## config.mk

```make
export PLATFORM = asap7
export DESIGN_NAME = shift_seq_flat
export DESIGN_NICKNAME = d
export VERILOG_FILES = /design/src/rtl/shift_seq_pkg.sv /design/src/rtl/shift_seq_if.sv /design/src/rtl/shift_seq_model.sv /design/src/rtl/shift_seq.sv /design/src/flat_wrapper.sv
export SDC_FILE = /design/constraint.sdc
export NUM_CORES = 1
export LEC_CHECK = 0
export BUFFER_PORTS_ARGS = -buffer_cell BUFx4_ASAP7_75t_R
export CORE_UTILIZATION = 40
export CORNER = TC
export DETAILED_ROUTE_END_ITERATION = 12
export GPL_ROUTABILITY_DRIVEN = 1
export PLACE_DENSITY = 0.72
export SLEW_MARGIN = 20
export SYNTH_ARGS = -nofsm -noshare
export SYNTH_HDL_FRONTEND = slang
export SYNTH_SLANG_ARGS = --single-unit
```

## constraint.sdc

```tcl
# times in ps, capacitances in fF
create_clock -name clk -period 210 [get_ports clk]
set_input_delay 10.5 -clock clk [delete_from_list [all_inputs] [get_ports clk]]
set_output_delay 10.5 -clock clk [all_outputs]
set_load 10 [all_outputs]
```

## src/rtl/shift_seq_pkg.sv

```systemverilog
// shift_pkg: encodings shared by the shift sequencer, its checking model and
// the downstream shifter.
//   - 3-bit shifter op codes (OP_*)
//   - 2-bit command op codes (CMD_*)
//   - sequencer state enum
//   - map_op(): command op -> shifter op
package shift_pkg;

   localparam int DW_DEF    = 8;
   localparam int REP_W_DEF = 4;

   localparam logic [2:0] OP_NOP  = 3'b000;
   localparam logic [2:0] OP_LOAD = 3'b001;
   localparam logic [2:0] OP_LSL  = 3'b010;
   localparam logic [2:0] OP_LSR  = 3'b011;
   localparam logic [2:0] OP_ASR  = 3'b100;

   localparam logic [1:0] CMD_LSL = 2'b00;
   localparam logic [1:0] CMD_LSR = 2'b01;
   localparam logic [1:0] CMD_ASR = 2'b10;
   localparam logic [1:0] CMD_RSV = 2'b11;

   typedef enum logic [2:0] {
      S_IDLE  = 3'd0,
      S_LOAD  = 3'd1,
      S_SHIFT = 3'd2,
      S_CAPT  = 3'd3,
      S_RESP  = 3'd4
   } state_t;

   // Reserved command op never produces a shift; it maps to NOP.
   function automatic logic [2:0] map_op(input logic [1:0] cmd_op);
      logic [2:0] r;
      case (cmd_op)
         CMD_LSL: r = OP_LSL;
         CMD_LSR: r = OP_LSR;
         CMD_ASR: r = OP_ASR;
         default: r = OP_NOP;
      endcase
      return r;
   endfunction

endpackage

```

## src/rtl/shift_seq_if.sv

```systemverilog
// shift_seq_if: command and result handshakes of the shift sequencer.
//   cmd_*  : command channel (valid/ready), master -> slave
//   res_*  : result channel (valid/ready), slave -> master
// master = command source / result consumer, slave = sequencer.
interface shift_seq_if #(
   parameter int DW    = 8,
   parameter int REP_W = 4
) ();
   logic             cmd_valid;
   logic             cmd_ready;
   logic [1:0]       cmd_op;
   logic [1:0]       cmd_shamt;
   logic [REP_W-1:0] cmd_rep;
   logic [DW-1:0]    cmd_data;
   logic             res_valid;
   logic             res_ready;
   logic [DW-1:0]    res_data;
   logic             res_err;

   modport master (
      output cmd_valid, cmd_op, cmd_shamt, cmd_rep, cmd_data, res_ready,
      input  cmd_ready, res_valid, res_data, res_err
   );

   modport slave (
      input  cmd_valid, cmd_op, cmd_shamt, cmd_rep, cmd_data, res_ready,
      output cmd_ready, res_valid, res_data, res_err
   );
endinterface

```

## src/rtl/shift_seq_model.sv

```systemverilog
// shift_seq_model: reference register tracking what the shifter should hold.
// Loaded on load, shifted by the command op on step (LSL/LSR zero-fill,
// ASR replicates the MSB).
// Ports: clk, reset_n (async active-low), load, step, op (command op),
//        shamt, d (load value), q (model value).
module shift_seq_model
   import shift_pkg::*;
#(
   parameter int DW = 8
) (
   input  logic          clk,
   input  logic          reset_n,
   input  logic          load,
   input  logic          step,
   input  logic [1:0]    op,
   input  logic [1:0]    shamt,
   input  logic [DW-1:0] d,
   output logic [DW-1:0] q
);
   logic [DW-1:0] model_reg;

   always_ff @(posedge clk or negedge reset_n) begin
      if (!reset_n) begin
         model_reg <= '0;
      end else if (load) begin
         model_reg <= d;
      end else if (step) begin
         case (op)
            CMD_LSL: model_reg <= model_reg << shamt;
            CMD_LSR: model_reg <= model_reg >> shamt;
            CMD_ASR: model_reg <= $unsigned($signed(model_reg) >>> shamt);
            default: model_reg <= model_reg;
         endcase
      end
   end

   assign q = model_reg;
endmodule

```

## src/rtl/shift_seq.sv

```systemverilog
// shift_seq: command sequencer in front of shifter8.
// Accepts a command (op, shamt, rep, data), issues LOAD then rep shift steps
// to the shifter, captures the shifter output and returns it on the result
// handshake (with backpressure).
// Ports: clk, reset_n (async active-low), bus (shift_seq_if.slave: cmd_* and
//        res_*), sh_op/sh_shamt/sh_d_in (to shifter), sh_q (from shifter).
// Optional: SHIFT_SEQ_CHK_EN adds a reference register and drives res_err
// with the compare of sh_q against it; otherwise res_err is 0.
module shift_seq
   import shift_pkg::*;
#(
   parameter int DW    = 8,
   parameter int REP_W = 4
) (
   input  logic          clk,
   input  logic          reset_n,
   shift_seq_if.slave    bus,
   output logic [2:0]    sh_op,
   output logic [1:0]    sh_shamt,
   output logic [DW-1:0] sh_d_in,
   input  logic [DW-1:0] sh_q
);
   state_t           state_reg,     state_next;
   logic [1:0]       op_reg,        op_next;
   logic [1:0]       shamt_reg,     shamt_next;
   logic [REP_W-1:0] cnt_reg,       cnt_next;
   logic             cmd_ready_reg, cmd_ready_next;
   logic [2:0]       sh_op_reg,     sh_op_next;
   logic [1:0]       sh_shamt_reg,  sh_shamt_next;
   logic [DW-1:0]    sh_d_in_reg,   sh_d_in_next;
   logic             res_valid_reg, res_valid_next;
   logic [DW-1:0]    res_data_reg,  res_data_next;

   // Outputs are registered, so next-state logic also computes the output
   // values that belong to the state being entered.
   always_comb begin
      state_next     = state_reg;
      op_next        = op_reg;
      shamt_next     = shamt_reg;
      cnt_next       = cnt_reg;
      cmd_ready_next = 1'b0;
      sh_op_next     = OP_NOP;
      sh_shamt_next  = sh_shamt_reg;
      sh_d_in_next   = sh_d_in_reg;
      res_valid_next = res_valid_reg;
      res_data_next  = res_data_reg;

      case (state_reg)
         S_IDLE: begin
            if (bus.cmd_valid && cmd_ready_reg) begin
               op_next      = bus.cmd_op;
               shamt_next   = bus.cmd_shamt;
               // Reserved op is forced to load-only.
               cnt_next     = (bus.cmd_op == CMD_RSV) ? '0 : bus.cmd_rep;
               sh_op_next   = OP_LOAD;
               sh_d_in_next = bus.cmd_data;
               state_next   = S_LOAD;
            end else begin
               cmd_ready_next = 1'b1;
            end
         end
         S_LOAD: begin
            if (cnt_reg != '0) begin
               sh_op_next    = map_op(op_reg);
               sh_shamt_next = shamt_reg;
               state_next    = S_SHIFT;
            end else begin
               state_next = S_CAPT;
            end
         end
         S_SHIFT: begin
            cnt_next = cnt_reg - 1'b1;
            if (cnt_reg == REP_W'(1)) begin
               state_next = S_CAPT;
            end else begin
               sh_op_next    = map_op(op_reg);
               sh_shamt_next = shamt_reg;
            end
         end
         S_CAPT: begin
            res_data_next  = sh_q;
            res_valid_next = 1'b1;
            state_next     = S_RESP;
         end
         S_RESP: begin
            if (bus.res_ready) begin
               res_valid_next = 1'b0;
               cmd_ready_next = 1'b1;
               state_next     = S_IDLE;
            end
         end
         default: begin
            cmd_ready_next = 1'b1;
            state_next     = S_IDLE;
         end
      endcase
   end

   always_ff @(posedge clk or negedge reset_n) begin
      if (!reset_n) begin
         state_reg     <= S_IDLE;
         op_reg        <= '0;
         shamt_reg     <= '0;
         cnt_reg       <= '0;
         cmd_ready_reg <= 1'b1;
         sh_op_reg     <= OP_NOP;
         sh_shamt_reg  <= '0;
         sh_d_in_reg   <= '0;
         res_valid_reg <= 1'b0;
         res_data_reg  <= '0;
      end else begin
         state_reg     <= state_next;
         op_reg        <= op_next;
         shamt_reg     <= shamt_next;
         cnt_reg       <= cnt_next;
         cmd_ready_reg <= cmd_ready_next;
         sh_op_reg     <= sh_op_next;
         sh_shamt_reg  <= sh_shamt_next;
         sh_d_in_reg   <= sh_d_in_next;
         res_valid_reg <= res_valid_next;
         res_data_reg  <= res_data_next;
      end
   end

`ifdef SHIFT_SEQ_CHK_EN
   logic [DW-1:0] model_q;
   logic          res_err_reg;

   // sh_d_in_reg holds the latched operand throughout the LOAD cycle.
   shift_seq_model #(.DW(DW)) u_model (
      .clk     (clk),
      .reset_n (reset_n),
      .load    (state_reg == S_LOAD),
      .step    (state_reg == S_SHIFT),
      .op      (op_reg),
      .shamt   (shamt_reg),
      .d       (sh_d_in_reg),
      .q       (model_q)
   );

   always_ff @(posedge clk or negedge reset_n) begin
      if (!reset_n) begin
         res_err_reg <= 1'b0;
      end else if (state_reg == S_CAPT) begin
         res_err_reg <= (sh_q != model_q);
      end else if (state_reg == S_RESP && bus.res_ready) begin
         res_err_reg <= 1'b0;
      end
   end

   assign bus.res_err = res_err_reg;
`else
   assign bus.res_err = 1'b0;
`endif

   assign bus.cmd_ready = cmd_ready_reg;
   assign bus.res_valid = res_valid_reg;
   assign bus.res_data  = res_data_reg;
   assign sh_op         = sh_op_reg;
   assign sh_shamt      = sh_shamt_reg;
   assign sh_d_in       = sh_d_in_reg;
endmodule

```

## src/flat_wrapper.sv

```systemverilog
// flat-port wrapper written by rule: the top's interface ports become plain ports
module shift_seq_flat import shift_pkg::*;
#(
   parameter int DW    = 8,
   parameter int REP_W = 4
)
  (clk, reset_n, sh_op, sh_shamt, sh_d_in, sh_q, bus_cmd_valid, bus_cmd_op, bus_cmd_shamt, bus_cmd_rep, bus_cmd_data, bus_res_ready, bus_cmd_ready, bus_res_valid, bus_res_data, bus_res_err);
  shift_seq_if #(.DW(DW), .REP_W(REP_W)) bus_i ();
  input  logic clk;
  input  logic reset_n;
  output logic [2:0] sh_op;
  output logic [1:0] sh_shamt;
  output logic [DW-1:0] sh_d_in;
  input  logic [DW-1:0] sh_q;
  input wire logic [$bits(bus_i.cmd_valid)-1:0] bus_cmd_valid;
  input wire logic [$bits(bus_i.cmd_op)-1:0] bus_cmd_op;
  input wire logic [$bits(bus_i.cmd_shamt)-1:0] bus_cmd_shamt;
  input wire logic [$bits(bus_i.cmd_rep)-1:0] bus_cmd_rep;
  input wire logic [$bits(bus_i.cmd_data)-1:0] bus_cmd_data;
  input wire logic [$bits(bus_i.res_ready)-1:0] bus_res_ready;
  output wire logic [$bits(bus_i.cmd_ready)-1:0] bus_cmd_ready;
  output wire logic [$bits(bus_i.res_valid)-1:0] bus_res_valid;
  output wire logic [$bits(bus_i.res_data)-1:0] bus_res_data;
  output wire logic [$bits(bus_i.res_err)-1:0] bus_res_err;
  assign bus_i.cmd_valid = bus_cmd_valid;
  assign bus_i.cmd_op = bus_cmd_op;
  assign bus_i.cmd_shamt = bus_cmd_shamt;
  assign bus_i.cmd_rep = bus_cmd_rep;
  assign bus_i.cmd_data = bus_cmd_data;
  assign bus_i.res_ready = bus_res_ready;
  assign bus_cmd_ready = bus_i.cmd_ready;
  assign bus_res_valid = bus_i.res_valid;
  assign bus_res_data = bus_i.res_data;
  assign bus_res_err = bus_i.res_err;
  shift_seq #(.DW(DW), .REP_W(REP_W)) u_core (.clk(clk), .reset_n(reset_n), .bus(bus_i), .sh_op(sh_op), .sh_shamt(sh_shamt), .sh_d_in(sh_d_in), .sh_q(sh_q));
endmodule
```

==> metrics.csv, run 1 <==
metric,value,unit
Min-Delay Startpoint,bus_cmd_rep[3],
Sequential Power Share,0.275,
"non-filler cells, final",357,
routed wire length,483,µm
Slew Limit Fails,0,
M4 usage,0.0169,
Comb power frac,0.645,
setup skew after layout,4.99,ps
num ports,52,
"Top FF cell, synth",DFFASRHQNx1,
R2R Path End,u_core.cnt_reg[0],
CP arrival,259,ps
gr busiest metal,M2,
crit start category,register,
M4 wire len,27,µm
worst hold stages,4,
register-to-register setup slack,-12,ps
max_cap viols,0,
top cell type by total area after synthesis,DFFASRHQNx1,
status,"complete, but fails checks",
effective utilization at floorplan,0.412,
Total GRT Usage,0.0663,
DR WL M3,228,µm
DRT Pass-1 Iters,2,
FMAX,4.50,GHz
"count leader, synth",DFFASRHQNx1,
final net count,328,
Die X,9.73,µm
sequential area share after synthesis,0.540,
"Design Area, Final",37.2,µm²
Num CTS Buffers,5,
failing checks,negative setup slack,
Worst Path Required,247,ps
post-synthesis cell count,163,
pre-CTS setup slack,-10.0,ps
DRT antenna net count,0,
vias in the first global route,1836,
Sw Pwr,0.577,mW
post-route M2 wirelength,184,µm
Tmin final,222,ps
ys async rst share,1.00,
RSZ-0062 raised after global routing,true,
crit-path max FO,6,
Port Buffers,50,
CTS Root Cell,BUFx2,
H-Tree Level Count,2,
Hold WC Path Type,input port to register,
Worst slew margin,0.540,
share of the synthesized area in the top cell type,0.540,
DRT iter0 DRCs,20,
die area,94.6,µm²
worst-margin pin slew,147,ps
Power Density,34600,nW/µm²
"Cell Area, Synth",23.9,µm²
FF-to-FF path depth,5,
first-pass GRT wire length,806,µm
Clock Tree Buf Depth,2,
Synth area leaders,"DFFASRHQNx1 (54%), AO21x1 (7.0%), INVx1 (6.0%)",
CORE AREA,58.0,µm²
clock transition at the registers of the reported paths,34,ps
slack of the critical path,-12.4,ps
P_int,0.711,mW
Cells after DPL,311,
# rows,28,
Synth warnings,1,
Avg WL per Cell,1.35,µm
#FFs+latches synth,34,
drt via density,5.34,
M3 Resource Use GR,0.124,
largest net degree at the start of global routing,35,
switching share of power,0.448,
Setup CP Type,register to register,
Final setup viols,16,
Layout area overhead,55.8,%
total leakage power,29.5,nW
routability cong.,0.520,
Placed Area,33.0,µm²
R2R Path Start,u_core.state_reg[0],
ANT cells,0,
grt M2 use,0.142,
Crit. End Element,register,
vias,1907,
syn_area_per_cell,0.147,µm²
total power,1.29,mW
Worst Hold End,u_core.cnt_reg[3],
fraction of layout cells with a size suffix above 1,0.465,
Sink Count,34,
Synth top cells by count,"DFFASRHQNx1 (34), INVx1 (33), AO21x1 (19)",
final hold vios,0,
worst-skew pair later-pin latency,53,ps
final core occ,0.642,
gr ovfl total,0,
drt drc,0,
"Period Utilization, post-route",1.06,
VDD IR max,0.00668,V
die height,9.73,µm
synth unique cells,30,
CTS tree,built,
HPWL Detailed,339,µm
clock network power share,0.080,
==> worst max-delay path by stage <==
stage / cells after the start / end / from
6_report: 5 / u_core.cnt_reg[0] / u_core.state_reg[0]
5_1_grt: 5 / u_core.cnt_reg[0] / u_core.state_reg[0]
4_1_cts: 5 / u_core.sh_shamt[1] / u_core.state_reg[0]
3_5_place_dp: 5 / u_core.cnt_reg[2] / u_core.state_reg[0]
3_3_place_gp: 5 / u_core.cnt_reg[2] / u_core.state_reg[0]
2_1_floorplan: 5 / u_core.cnt_reg[1] / u_core.bus.cmd_ready
==> layer usage <==
layer / vias up / share of wire
M5: 0 / 0.087
M3: 111 / 0.47
M7: - / 0
M1: 757 / -
M2: 1003 / 0.38
M4: 36 / 0.056
M6: 0 / 0
==> critical path, cell delays in order, from the launching register on <==
cell	delay [ps]
DFFASRHQNx1	65
BUFx6f	24
AND5x2	49
BUFx6f	25
AND3x1	25
OR3x1	16
==> stage by stage <==
stage	TNS (ps)	hold WS (ps)
2_1_floorplan	-116	-16.2
3_3_place_gp	-24.7	29.1
3_5_place_dp	-66.5	29.1
4_1_cts	-79.2	0.359
5_1_grt	-162	0.883
6_report	-105	2.00
==> repair_timing <==
action	CTS	global route
hold endpoints to repair	58	0
cloned	2	0
setup buffers	6	2
resized for setup	11	1
endpoints found under the setup margin	19	20
hold buffers	29	0
pin swaps	10	8
==> power groups by stage <==
stage | registers (mW) | logic, mW | clock network, mW
finish | 0.354 | 0.831 | 0.103
global route | 0.358 | 0.859 | 0.109
CTS | 0.354 | 0.823 | 0.104
detailed placement | 0.364 | 0.764 | 0
global placement | 0.363 | 0.761 | 0
floorplan | 0.363 | 0.589 | 0
==> cells in the final DEF (no fill, tap or decap), drive strengths merged <==
| cell | netlist | final |
|---|---|---|
| AND2 | 11 | 11 |
| TIEHI | 1 | 34 |
| OR3 | 6 | 6 |
| AO32 | 2 | 2 |
| OA211 | 1 | 1 |
| DFFASRHQN | 34 | 34 |
| AOI21 | 3 | 3 |
| AND5 | 3 | 3 |
| NOR3 | 1 | 1 |
| INV | 34 | 37 |
| XNOR2 | 1 | 1 |
| NOR2 | 4 | 4 |
| AND3 | 12 | 12 |
| TIELO | 1 | 1 |
| OA21 | 6 | 6 |
| AO21 | 20 | 20 |
| OR2 | 2 | 2 |
| NAND2 | 7 | 7 |
| BUF | 8 | 109 |
| OR4 | 3 | 4 |
| XOR2 | 1 | 1 |
| AND4 | 1 | 1 |
| NAND3 | 1 | 1 |
==> cells by family after synthesis <==
kind of cell,Yosys count,synth area share
buffers and inverters,42,0.103
and+or+nand+nor,51,0.210
DFF,34,0.540
other,2,0.00366
xor gates and xnor gates,2,0.0147
AOI/OAI and AO/OA,32,0.129
==> layout make-up <==
class                      count  area, µm²
inverter                      34       1.53
multi-input combinational     86       9.24
sequential                    34       12.9
tap                           56       1.63
fill                         309       20.8
timing repair buffer         104       9.77
clock buffer                   5      0.365
clock inverter                 3      0.248
tie                           35       1.53
Power figures use the tool's default switching activity.
==> inputs of run 2 (changes only) <==
--- a/config.mk
+++ b/config.mk
@@ -10,7 +10,7 @@
 export CORNER = TC
 export DETAILED_ROUTE_END_ITERATION = 12
 export GPL_ROUTABILITY_DRIVEN = 1
-export PLACE_DENSITY = 0.72
+export PLACE_DENSITY = 0.7
 export SLEW_MARGIN = 20
 export SYNTH_ARGS = -nofsm -noshare
 export SYNTH_HDL_FRONTEND = slang
==> constraint.sdc (replaced) <==
# times in ps, capacitances in fF
create_clock -name clk -period 280 [get_ports clk]
set_input_delay 14 -clock clk [delete_from_list [all_inputs] [get_ports clk]]
set_output_delay 14 -clock clk [all_outputs]
set_load 10 [all_outputs]
==> run 2 against run 1 <==
Final area fell by 11%; critical path depth down 2; die area stayed put; the run now ends clean; maximum frequency fell by 13%; highest routed layer unchanged; critical path type unchanged.
==> metrics.csv, run 2 (same netlist as run 1, synthesis figures left out) <==
metric,value,unit
routed wire length,421,µm
"most common cell after layout, fill and taps aside",BUFx4,
CP arrival,287,ps
DRT antenna net count,0,
Setup CP Type,register to register,
"commonest cells after routing, fill and taps aside","BUFx4 (50), DFFASRHQNx1 (34), TIEHIx1 (34)",
DRT iter0 DRCs,35,
Hold WC Path Type,input port to register,
first-pass GRT wire length,730,µm
HPWL Detailed,315,µm
worst-margin pin slew,152,ps
drt drc,0,
CORE AREA,58.0,µm²
FILL cells,319,
die height,9.73,µm
CTS Root Cell,BUFx2,
ANT cells,0,
Crit. End Element,register,
worst-skew pair later-pin latency,49,ps
VDD IR max,0.00510,V
pre-CTS setup slack,27.6,ps
vias in the first global route,1670,
crit start category,register,
Final setup viols,0,
# rows,28,
routability cong.,0.510,
gr ovfl total,0,
Port Buffers,50,
TNS Setup,0,ps
FMAX,3.92,GHz
Placed Area,31.4,µm²
"Period Utilization, post-route",0.911,
Power Density,26400,nW/µm²
Slew Limit Fails,0,
Layout area overhead,38.8,%
Die X,9.73,µm
max_cap viols,0,
status,completed,
Tmin final,255,ps
effective utilization at floorplan,0.412,
Total GRT Usage,0.0589,
total power,0.874,mW
M3 Resource Use GR,0.107,
Num CTS Buffers,5,
clock transition at the registers of the reported paths,29,ps
Worst Path Required,312,ps
CTS tree,built,
worst hold stages,3,
Sink Count,34,
Avg WL per Cell,1.32,µm
drt via density,5.42,
FF-to-FF path depth,3,
fraction of layout cells with a size suffix above 1,0.383,
gr busiest metal,M2,
largest net degree at the start of global routing,34,
final hold vios,0,
setup skew after layout,3.38,ps
total leakage power,23.4,nW
"Design Area, Final",33.2,µm²
grt M2 use,0.134,
DRT Pass-1 Iters,3,
num ports,52,
die area,94.6,µm²
final net count,293,
RSZ-0062 raised after global routing,false,
final hold slack,1.18,ps
Clock Tree Buf Depth,2,
M4 usage,0.0169,
vias,1734,
Worst slew margin,0.525,
H-Tree Level Count,2,
slack of the critical path,24.8,ps
crit-path max FO,19,
## run 2: cell types whose count changed in the layout (fill, tap and decap cells not counted), sizes merged
cell,before,now
OR4,4,3
BUF,109,76
INV,37,34
## run 2: routing by layer
| metal | vias to the layer above | wire (µm) |
|---|---|---|
| M1 | 681 | - |
| M2 | 908 | 165 |
| M3 | 109 | 197 |
| M4 | 36 | 31 |
| M5 | 0 | 26 |
| M6 | 0 | 0 |
| M7 | - | 0 |
## run 2: final timing paths
path                                startpoint                     end  slack [ps]
setup reg to reg           u_core.state_reg[0]       u_core.cnt_reg[3]          25
min in group asynchronous              reset_n    u_core.bus.cmd_ready          17
setup / recovery           u_core.state_reg[0]       u_core.cnt_reg[3]          25
hold reg to reg               u_core.op_reg[0]         u_core.sh_op[2]          63
max in group asynchronous              reset_n        u_core.op_reg[1]         189
hold / removal                         sh_q[5]  u_core.bus.res_data[5]           1
## run 2: final cells by class
type | instances | area (µm²) | area share
Inverter | 34 | 1.50 | 0.0453
Timing Repair Buffer | 70 | 6.62 | 0.200
Sequential cell | 34 | 12.9 | 0.389
Multi-Input combinational cell | 85 | 8.44 | 0.255
Clock buffer | 6 | 0.539 | 0.0163
Tap cell | 56 | 1.63 | 0.0493
Tie cell | 35 | 1.53 | 0.0462
## run 2: metrics by stage
stage                     instances   util
after floorplan                 196      -
after global placement          298  0.543
after detailed placement        298  0.543
after CTS                       316  0.567
after global routing            320  0.572
final                           320  0.572
## run 2: worst max-delay path: stages, from the launching register on
cell	delay [ps]
DFFASRHQNx1	100
AND5x2	75
AO32x1	47
AOI21x1	13
## run 2: report_power, final
part           internal (mW)  switching, mW
combinational          0.212          0.305
clock                 0.0302         0.0431
sequential             0.235         0.0484
## run 2: what timing repair did
item | 4_1_cts | 5_1_grt
resized for setup | 0 | 0
hold buffers | 12 | 4
hold endpoints to repair | 41 | 4
setup buffers | 0 | 0
==> inputs of run 3 (changes only) <==
--- a/config.mk
+++ b/config.mk
@@ -6,11 +6,12 @@
 export NUM_CORES = 1
 export LEC_CHECK = 0
 export BUFFER_PORTS_ARGS = -buffer_cell BUFx4_ASAP7_75t_R
+export CAP_MARGIN = 20
 export CORE_UTILIZATION = 40
 export CORNER = TC
 export DETAILED_ROUTE_END_ITERATION = 12
 export GPL_ROUTABILITY_DRIVEN = 1
-export PLACE_DENSITY = 0.7
+export PLACE_DENSITY = 0.72
 export SLEW_MARGIN = 20
 export SYNTH_ARGS = -nofsm -noshare
 export SYNTH_HDL_FRONTEND = slang
==> constraint.sdc (replaced) <==
# times in ps, capacitances in fF
create_clock -name clk -period 230 [get_ports clk]
set_input_delay 11.5 -clock clk [delete_from_list [all_inputs] [get_ports clk]]
set_output_delay 11.5 -clock clk [all_outputs]
set_load 10 [all_outputs]
==> run 3 against run 2 <==
Cell count is 6.9% higher; register-to-register slack worse by 20 ps; largest cell class unchanged; final area is 6.2% higher; sequential power is 16% higher; combinational power is 32% higher; maximum frequency is 13% higher; global-route usage is 0.090 points higher; sequential share of layout area is 2.3 points lower; utilization is 3.5 points higher.
==> metrics.csv, run 3 (same netlist as run 1, synthesis figures left out) <==
metric,value,unit
Cells after DPL,307,
CP arrival,260,ps
final hold vios,0,
worst-margin pin slew,145,ps
DRT antenna net count,0,
"commonest cells after routing, fill and taps aside","BUFx4 (50), DFFASRHQNx1 (34), TIEHIx1 (34)",
FF-to-FF path depth,5,
clock network power share,0.103,
num ports,52,
Critical Path Source,u_core.state_reg[1],
CTS tree,built,
Total GRT Usage,0.0598,
Sw Pwr,0.495,mW
routability cong.,0.504,
Comb power frac,0.606,
CORE AREA,58.0,µm²
Power Density,32000,nW/µm²
first-pass GRT wire length,739,µm
VDD IR max,0.00589,V
final net count,313,
Placed Area,32.4,µm²
ANT cells,0,
Port Buffers,50,
crit start category,register,
DRT iter0 DRCs,13,
effective utilization at floorplan,0.412,
Avg WL per Cell,1.30,µm
Worst slew margin,0.547,
Setup CP Type,register to register,
setup skew after layout,4.13,ps
worst-skew pair later-pin latency,51,ps
HPWL Detailed,334,µm
Clock Tree Buf Depth,2,
switching share of power,0.439,
die height,9.73,µm
Crit. End Element,register,
Hold WC Path Type,input port to register,
drt via density,5.30,
final core occ,0.607,
"Design Area, Final",35.2,µm²
"most common cell after layout, fill and taps aside",BUFx4,
postcts setup bufs,0,
Die X,9.73,µm
RSZ-0062 raised after global routing,false,
DRT Pass-1 Iters,3,
R2R Path Start,u_core.state_reg[1],
fraction of layout cells with a size suffix above 1,0.430,
slack of the critical path,4.59,ps
Num CTS Buffers,5,
gr ovfl total,0,
Sink Count,34,
CTS Root Cell,BUFx2,
vias,1814,
TNS Setup,0,ps
clock transition at the registers of the reported paths,29,ps
routed wire length,443,µm
Sequential Power Share,0.292,
total leakage power,26.4,nW
FMAX,4.44,GHz
Final setup viols,0,
P_int,0.634,mW
drt drc,0,
crit-path max FO,6,
Layout area overhead,47.4,%
Tmin final,225,ps
vias in the first global route,1727,
status,completed,
CP endpoint,u_core.sh_shamt[1],
Slew Limit Fails,0,
largest net degree at the start of global routing,35,
"non-filler cells, final",342,
H-Tree Level Count,2,
max_cap viols,0,
die area,94.6,µm²
R2R Path End,u_core.sh_shamt[1],
Worst Path Required,265,ps
pre-CTS setup slack,9.10,ps
"Period Utilization, post-route",0.980,
# rows,28,
register-to-register setup slack,5,ps
==> run 3: cell types whose count changed in the layout (fill, tap and decap cells not counted), sizes merged <==
cell  before  now
BUF       76   98
==> run 3: worst min-delay path by stage <==
stage                     depth (start not counted)            from                   end  slack [ps]
final                                             4   bus_res_ready   u_core.state_reg[2]           4
after global routing                              3  bus_cmd_rep[1]     u_core.cnt_reg[1]           2
after CTS                                         3   bus_cmd_op[1]      u_core.op_reg[1]         0.3
after detailed placement                          1         reset_n    u_core.sh_shamt[1]          31
after global placement                            1         reset_n   u_core.shamt_reg[1]          31
after floorplan                                   0         reset_n  u_core.bus.cmd_ready         -15
==> run 3: cell type report <==
class | instances | area [µm²]
tie | 35 | 1.53
inverter | 34 | 1.52
multi-input combinational | 85 | 8.44
sequential | 34 | 12.9
fill | 312 | 22.8
timing repair buffer | 90 | 8.38
clock buffer | 8 | 0.816
tap | 56 | 1.63
==> run 3: through the flow <==
stage / power (mW) / hold WS (ps)
finish: 1.13 / 4.43
global route: 1.16 / 1.65
CTS: 1.13 / 0.288
detailed placement: 1.01 / 31.3
global placement: 1.01 / 31.2
floorplan: 0.866 / -15.2
==> run 3: per-layer routing <==
metal | GRT usage | wire length [µm]
M2 | 0.128 | 176
M3 | 0.112 | 204
M4 | 0.0295 | 39
M5 | 0.0255 | 23
M6 | 0 | 0
M7 | 0 | 0
==> run 3: repair_timing <==
action / in CTS / in global routing
hold buffers: 23 / 4
resized for setup: 0 / 0
hold endpoints to repair: 54 / 4
setup endpoints to repair: 0 / 1
==> run 3: power by group through the flow <==
stage	Combinational, mW	Sequential (mW)	Clock [mW]
after floorplan	0.535	0.331	0
after global placement	0.674	0.335	0
after detailed placement	0.678	0.336	0
after CTS	0.687	0.330	0.117
after global routing	0.707	0.333	0.122
final	0.684	0.329	0.116
==> run 3: critical path: stages, from the launching register on <==
cell         delay [ps]
DFFASRHQNx1          70
BUFx3                28
XOR2x1               26
OA211x2              47
NAND2x1              15
OA21x2               23
